$ cat src/rtl/led_sequencer.sv
// led_sequencer: timed off/red/green/blue code stepper with run/pause/step/stop; optional LED_PWM_EN duty gating
module led_sequencer #(
  parameter int TICK_DIV = 24000000,
  parameter bit SKIP_OFF = 1'b0
) (
  input  logic       clk,
  input  logic       rst,
  input  logic       start,
  input  logic       stop,
  input  logic       pause,
  input  logic       step,
  input  logic       dir,
`ifdef LED_PWM_EN
  input  logic [3:0] duty,
`endif
  output logic [1:0] code,
  output logic       busy,
  output logic       tick
);
  localparam int CW = $clog2(TICK_DIV);
  localparam logic [CW-1:0] LAST = CW'(TICK_DIV - 1);
  typedef enum logic [1:0] {IDLE, RUN, PAUSE} state_t;
  state_t state;
  logic [CW-1:0] cnt;
  logic [1:0] code_int, code_n, inc, adv;
  always_comb begin
    inc = dir ? code_int - 2'd1 : code_int + 2'd1;
    adv = (SKIP_OFF && inc == 2'd0) ? (dir ? 2'd3 : 2'd1) : inc;
    code_n = stop ? 2'd0 :
             state == IDLE ? (start ? (dir ? 2'd3 : 2'd1) : 2'd0) :
             state == RUN ? ((!pause && cnt == LAST) ? adv : code_int) :
             ((!start && !pause && step) ? adv : code_int);
  end
  always_ff @(posedge clk) begin
    if (rst) begin
      state <= IDLE;
      cnt <= '0;
      code_int <= 2'd0;
      busy <= 1'b0;
      tick <= 1'b0;
    end else begin
      code_int <= code_n;
      tick <= !stop && state == RUN && !pause && cnt == LAST;
      if (stop) begin
        state <= IDLE;
        cnt <= '0;
        busy <= 1'b0;
      end else begin
        case (state)
          IDLE: if (start) begin
            state <= RUN;
            cnt <= '0;
            busy <= 1'b1;
          end
          RUN: if (pause) state <= PAUSE;
               else cnt <= (cnt == LAST) ? '0 : cnt + CW'(1);
          PAUSE: if (start || pause) state <= RUN;
          default: state <= IDLE;
        endcase
      end
    end
  end
`ifdef LED_PWM_EN
  logic [3:0] pwm_cnt, pwm_n;
  assign pwm_n = pwm_cnt + 4'd1;
  // gate with the counter value that will be current when this code is visible
  always_ff @(posedge clk) begin
    if (rst) begin
      pwm_cnt <= 4'd0;
      code <= 2'd0;
    end else begin
      pwm_cnt <= pwm_n;
      code <= (pwm_n < duty) ? code_n : 2'd0;
    end
  end
`else
  assign code = code_int;
`endif
endmodule

$ cat config.mk
export PLATFORM = asap7
export DESIGN_NAME = led_sequencer
export DESIGN_NICKNAME = d
export VERILOG_FILES = /design/src/rtl/led_sequencer.sv
export SDC_FILE = /design/constraint.sdc
export NUM_CORES = 1
export LEC_CHECK = 0
export BUFFER_PORTS_ARGS = -buffer_cell BUFx2_ASAP7_75t_R
export CAP_MARGIN = 15
export CELL_PAD_IN_SITES_DETAIL_PLACEMENT = 0
export CELL_PAD_IN_SITES_GLOBAL_PLACEMENT = 1
export CORE_MARGIN = 1
export CORE_UTILIZATION = 28
export CORNER = WC
export DETAILED_ROUTE_END_ITERATION = 12
export GPL_TIMING_DRIVEN = 0
export HOLD_SLACK_MARGIN = 2.0
export PLACE_DENSITY = 0.51
export SYNTH_ARGS = -nofsm -noshare
export SYNTH_HDL_FRONTEND = slang
export SYNTH_SLANG_ARGS = --single-unit
$ cat constraint.sdc
# times in ps, capacitances in fF
create_clock -name clk -period 560 [get_ports clk]
set_input_delay 112 -clock clk [delete_from_list [all_inputs] [get_ports clk]]
set_output_delay 112 -clock clk [all_outputs]
set_load 2 [all_outputs]
==> impl_metrics.json, run 1 <==
{
  "status": "completed",
  "p_clk_frac": 0.313,
  "cp-start-kind": "register",
  "grt_pass1_vias": 1722,
  "r2r_start": "cnt[3]",
  "synth-seq-cells": 31,
  "drtIter0Drc": 37,
  "cts_tree": "built",
  "vdd_drop_max_uv": 927.9,
  "wl_per_cell_um": 1.758,
  "r2r-end": "cnt[8]",
  "worstPathArrival_ps": 556,
  "power.density_nw_per_um2": 3014,
  "path_class": "register to register",
  "p_sw_w": 0.00002264,
  "numCtsBuffers": 5,
  "htree_levels": 2,
  "cts-root-buf": "BUFx2",
  "worstPathRequired_ps": 617,
  "hold_path_depth": 3,
  "grt_pass1_wl_um": 835,
  "p_int_w": 0.00006394,
  "tightest_slew_ps": 110.1,
  "vias_per_cell": 6.214,
  "drcViolationCount": 0,
  "period_share": 0.8915,
  "die_h_um": 11.55,
  "drv_slew": 0,
  "holdCritStartpoint": "pause",
  "gp_congestion": 0.5285,
  "vias": 1771,
  "drive_gt1_frac": 0.3767,
  "rsz0062_at_grt": "no",
  "async_reset_ff_frac": 0,
  "r2r_setup_slack_ps": 61,
  "rr_worst_depth": 6,
  "finalHoldViolCount": 0,
  "syn_avg_cell_area_um2": 0.1291,
  "worst_setup_path_end_kind": "register",
  "post_synth_inst_count": 198,
  "cp_slowest_cell": "DFFHQNx1",
  "path_cells": "OR5x1 -> AO211x2 -> BUFx2 -> OR4x2 -> XOR2x2 -> AND2x2",
  "hold_buffers": 0,
  "cts_setup_buffers": 0,
  "fmax_mhz": 2003,
  "core_um2": 89.81,
  "max_stage_delay_ps": 116,
  "dp_hpwl_um": 357,
  "drt-total-wl_um": 501,
  "yosysWarnings": 1,
  "power_frac_seq": 0.598,
  "antennaDiodeCount": 0,
  "clkSinkCount": 31,
  "p_total_w": 0.00008693,
  "io_pins": 11,
  "ctsResizeCount": 0,
  "worst-path-max-fanout": 10,
  "fp.dieW_um": 11.55,
  "syn-num-nets": 205,
  "clk_latency_ps": 77,
  "port_buffers": 10,
  "area_delta_synth_final_pct": 12.83,
  "fin_crit_ps": 499.2,
  "grt_usage": 0.04867,
  "whs_ps": 76.33,
  "drt_pass1_iterations": 3,
  "grt_max_degree": 11,
  "combPwrFrac": 0.089,
  "p_sw_frac": 0.2604,
  "synthFlopType": "DFFHQNx1",
  "max-cap-violations": 0,
  "p_leak_nw": 349.1,
  "clk_pin_slew_worst_paths_ps": 51,
  "rows": 35,
  "setup-violations-final": 0,
  "fin_worst_skew_ps": 9.888,
  "syn_area_um2": 25.56,
  "hold_class": "input port to register",
  "slew_headroom": 0.6558,
  "clk_path_buf_depth": 2,
  "whs_endpoint": "state[1]",
  "fillCellCount": 456,
  "final_antenna_net_count": 0,
  "start_util": 0.2846,
  "final_nets": 222,
  "dieArea_um2": 133.5,
  "fin_setup_tns_ps": 0,
  "synth_cell_types": 30,
  "yosysSeqAreaShare": 0.3537,
  "overflow": 0
}
-- cell usage after synthesis (all sizes together), types with 3 or more instances --
master	count	area, µm²
AND4	5	0.5686
NAND2	9	0.7873
AOI21	3	0.3499
OA21	6	0.6124
OA211	4	0.4666
XNOR2	4	0.6415
OR4	11	1.137
DFFHQN	31	9.040
OR5	13	1.560
INV	16	0.6998
OR3	15	1.312
AND2	13	1.137
OAI21	9	1.050
NOR2	5	0.4374
XOR2	8	1.283
OR2	5	0.4374
AND3	14	1.225
BUF	13	1.123
AO21	8	0.7290
-- registers in the layout, indices dropped and copies added, names as in the netlist --
signal	count
busy	1
cnt	25
code	2
state	2
tick	1
-- kinds of logic after synthesis --
kind of cell | after synthesis | share of synthesized area
buffers and inverters | 29 | 0.07131
XOR/XNOR | 12 | 0.07530
AND/OR/NAND/NOR | 93 | 0.3537
flip-flops | 31 | 0.3537
AO/OA/AOI/OAI | 33 | 0.1460
-- area by class of cell --
type / instances / area, µm² / share of cell area
clock buffer: 6 / 0.4374 / 0.01517
buffer: 13 / 1.123 / 0.03893
timing repair buffer: 10 / 0.7290 / 0.02528
clock inverter: 1 / 0.07290 / 0.002528
tap: 70 / 2.041 / 0.07078
multi-input combinational: 138 / 14.70 / 0.5096
sequential: 31 / 9.040 / 0.3134
inverter: 16 / 0.6998 / 0.02427
-- power by group through the flow --
stage / registers, W / logic (W) / clock network [W]
after detailed placement: 0.0000542 / 0.00000779 / 0
after global placement: 0.0000543 / 0.00000784 / 0
after floorplan: 0.0000542 / 0.00000578 / 0
after global routing: 0.0000520 / 0.00000822 / 0.0000299
after CTS: 0.0000520 / 0.00000784 / 0.0000280
final: 0.0000520 / 0.00000774 / 0.0000272
-- worst max-delay path, delay by kind of cell (launching register included) --
family | cells | cell delay, ps
xor+xnor | 1 | 52
compound gates | 1 | 54
flops | 1 | 116
simple gates | 3 | 198
buf+inv | 1 | 55
-- worst max-delay path by stage --
stage / end / cells past startpoint / slack [ps] / from
finish: cnt[8] / 6 / 61 / cnt[3]
global route: cnt[8] / 6 / 46 / cnt[3]
CTS: cnt[8] / 6 / 62 / cnt[3]
detailed placement: cnt[8] / 6 / 68 / cnt[3]
global placement: cnt[8] / 6 / 67 / cnt[3]
floorplan: cnt[8] / 6 / 102 / cnt[3]
-- placed cells by master (no fill, tap or decap), drive strengths merged --
cell type / instances
NOR2: 5
AO21: 8
AND2: 13
AO32: 1
INV: 17
NAND2: 9
BUF: 29
OR5: 13
AOI211: 1
AND3: 14
OR3: 15
NOR3: 2
OA211: 4
DFFHQN: 31
XNOR2: 4
AND4: 5
AND5: 1
OA21: 6
OR4: 11
XOR2: 8
OR2: 5
AO211: 1
OAI21: 9
AOI21: 3
-- per-stage QoR --
| stage | util | instance area [µm²] | cells | setup WS [ps] |
|---|---|---|---|---|
| floorplan | - | 25.56 | 198 | 101.7 |
| global placement | 0.3154 | 28.33 | 278 | 67.22 |
| detailed placement | 0.3154 | 28.33 | 278 | 68.30 |
| CTS | 0.3211 | 28.84 | 285 | 61.56 |
| global route | 0.3211 | 28.84 | 285 | 46.45 |
| finish | 0.3211 | 28.84 | 285 | 60.75 |
-- routing by layer --
metal	wire [µm]	part of all wire	GRT usage	vias to the layer above
M4	21	0.042	0.01694	14
M5	11	0.022	0.01416	0
M6	0	0	0	0
M1	-	-	-	743
M3	222	0.44	0.08614	39
M2	246	0.49	0.1218	975
M7	0	0	0	-
No activity file was read; power rests on OpenSTA's default activity.
==> inputs of run 2 (changes only) <==
--- a/config.mk
+++ b/config.mk
@@ -10,12 +10,12 @@
 export CELL_PAD_IN_SITES_DETAIL_PLACEMENT = 0
 export CELL_PAD_IN_SITES_GLOBAL_PLACEMENT = 1
 export CORE_MARGIN = 1
-export CORE_UTILIZATION = 28
+export CORE_UTILIZATION = 48
 export CORNER = WC
 export DETAILED_ROUTE_END_ITERATION = 12
 export GPL_TIMING_DRIVEN = 0
 export HOLD_SLACK_MARGIN = 2.0
-export PLACE_DENSITY = 0.51
+export PLACE_DENSITY = 0.78
 export SYNTH_ARGS = -nofsm -noshare
 export SYNTH_HDL_FRONTEND = slang
 export SYNTH_SLANG_ARGS = --single-unit
==> impl_metrics.json, run 2 (same netlist as run 1, synthesis figures left out) <==
{
  "die_h_um": 9.297,
  "rr_worst_depth": 6,
  "fp.dieW_um": 9.297,
  "r2r-end": "cnt[8]",
  "wl_m3_um": 220,
  "fmax_mhz": 2013,
  "cts_setup_buffers": 0,
  "drt_pass1_iterations": 3,
  "cts_tree": "built",
  "final_nets": 222,
  "antennaDiodeCount": 0,
  "rsz0062_at_grt": "no",
  "worstPathArrival_ps": 554,
  "io_pins": 11,
  "final_common_cell": "DFFHQNx1",
  "clk_path_buf_depth": 2,
  "vdd_drop_max_uv": 657.7,
  "fin_crit_ps": 496.8,
  "cts-root-buf": "BUFx2",
  "status": "completed",
  "ctsResizeCount": 0,
  "top_regs": "cnt: 25 flops, code: 2 flops, state: 2 flops",
  "core_um2": 50.80,
  "setup-violations-final": 0,
  "area_delta_synth_final_pct": 11.41,
  "startpoint": "cnt[0]",
  "grt_pass1_wl_um": 753,
  "slew_headroom": 0.6516,
  "numCtsBuffers": 5,
  "p_leak_nw": 351.8,
  "drive_gt1_frac": 0.3796,
  "fin_worst_skew_ps": 7.265,
  "r2r_start": "cnt[0]",
  "grt_max_degree": 11,
  "largest-register": "cnt",
  "worstPathRequired_ps": 617,
  "dieArea_um2": 86.43,
  "fin_setup_tns_ps": 0,
  "m2_length_um": 193,
  "dp_hpwl_um": 328.5,
  "r2r_setup_slack_ps": 63,
  "endpoint": "cnt[8]",
  "tightest_slew_ps": 111.5,
  "hold_buffers": 0,
  "drtIter0Drc": 15,
  "path_class": "register to register",
  "drt-total-wl_um": 446,
  "worst-path-max-fanout": 10,
  "wl_per_cell_um": 1.664,
  "rows": 26,
  "max-cap-violations": 0,
  "clk_pin_slew_worst_paths_ps": 48,
  "cp-start-kind": "register",
  "grt_pass1_vias": 1773,
  "grt_usage": 0.06693,
  "period_share": 0.8872,
  "clk_latency_ps": 77,
  "top_layer": "M5",
  "overflow": 0,
  "place_inst": 260,
  "htree_levels": 2,
  "power.density_nw_per_um2": 3193,
  "gp_congestion": 0.5196,
  "instances_no_fill": 268,
  "dr_wl_m4_um": 17,
  "final_antenna_net_count": 0,
  "finalHoldViolCount": 0,
  "drcViolationCount": 0,
  "vias": 1811,
  "drv_slew": 0,
  "largest_register_ffs": 25,
  "hold_class": "input port to register",
  "start_util": 0.5032,
  "vias_per_cell": 6.757,
  "port_buffers": 10,
  "clkSinkCount": 31,
  "final_cell_mix": "31 x DFFHQNx1, 25 x BUFx2, 16 x INVx1",
  "worst_setup_path_end_kind": "register"
}
[run 2: cell count changes in the layout (fill, tap and decap cells not counted)]
cell,before,now
INVx3,1,0
BUFx4f,0,2
[run 2: area by class of cell]
cell class | count | area [µm²]
Inverter | 16 | 0.6998
Clock buffer | 8 | 0.6707
Sequential cell | 31 | 9.040
Buffer | 13 | 1.123
Tap cell | 52 | 1.516
Multi-Input combinational cell | 138 | 14.70
Timing Repair Buffer | 10 | 0.7290
Fill cell | 291 | 22.32
[run 2: where the power goes]
group	internal, W	switching, W	total [W]
clock	0.0000135	0.0000177	0.0000312
combinational	0.00000319	0.00000423	0.00000769
sequential	0.0000517	0.000000267	0.0000520
[run 2: per-layer routing]
| layer | track usage | vias up |
|---|---|---|
| M6 | 0 | 0 |
| M1 | - | 744 |
| M5 | 0.02301 | 0 |
| M3 | 0.1336 | 53 |
| M2 | 0.1481 | 998 |
| M4 | 0.02016 | 16 |
| M7 | 0 | - |
[run 2: worst min-delay path by stage]
| stage | from | to | slack [ps] | cells past startpoint |
|---|---|---|---|---|
| after floorplan | cnt[13] | cnt[13] | 101 | 2 |
| after global placement | busy | busy | 101 | 2 |
| after detailed placement | busy | busy | 103 | 2 |
| after CTS | pause | state[1] | 76 | 3 |
| after global routing | pause | state[1] | 75 | 3 |
| final | pause | state[1] | 79 | 3 |
[run 2: worst max-delay path, stage by stage (launching register included)]
cell and delay, ps:
DFFHQNx1 120, OR5x1 87, AO211x2 53, BUFx2 54, OR4x2 79, XOR2x2 53
AND2x2 28
[run 2: per-stage QoR]
stage / hold WS (ps) / setup slack [ps] / utilization / instance area, µm² / total power [W]
floorplan: 101.2 / 101.7 / - / 25.56 / 0.00005999
global placement: 101.1 / 73.43 / 0.5474 / 27.80 / 0.00006177
detailed placement: 103.2 / 72.11 / 0.5474 / 27.80 / 0.00006192
CTS: 76.23 / 64.71 / 0.5606 / 28.47 / 0.00009110
global route: 75.39 / 53.62 / 0.5606 / 28.47 / 0.00009279
finish: 79.24 / 63.16 / 0.5606 / 28.47 / 0.00009091
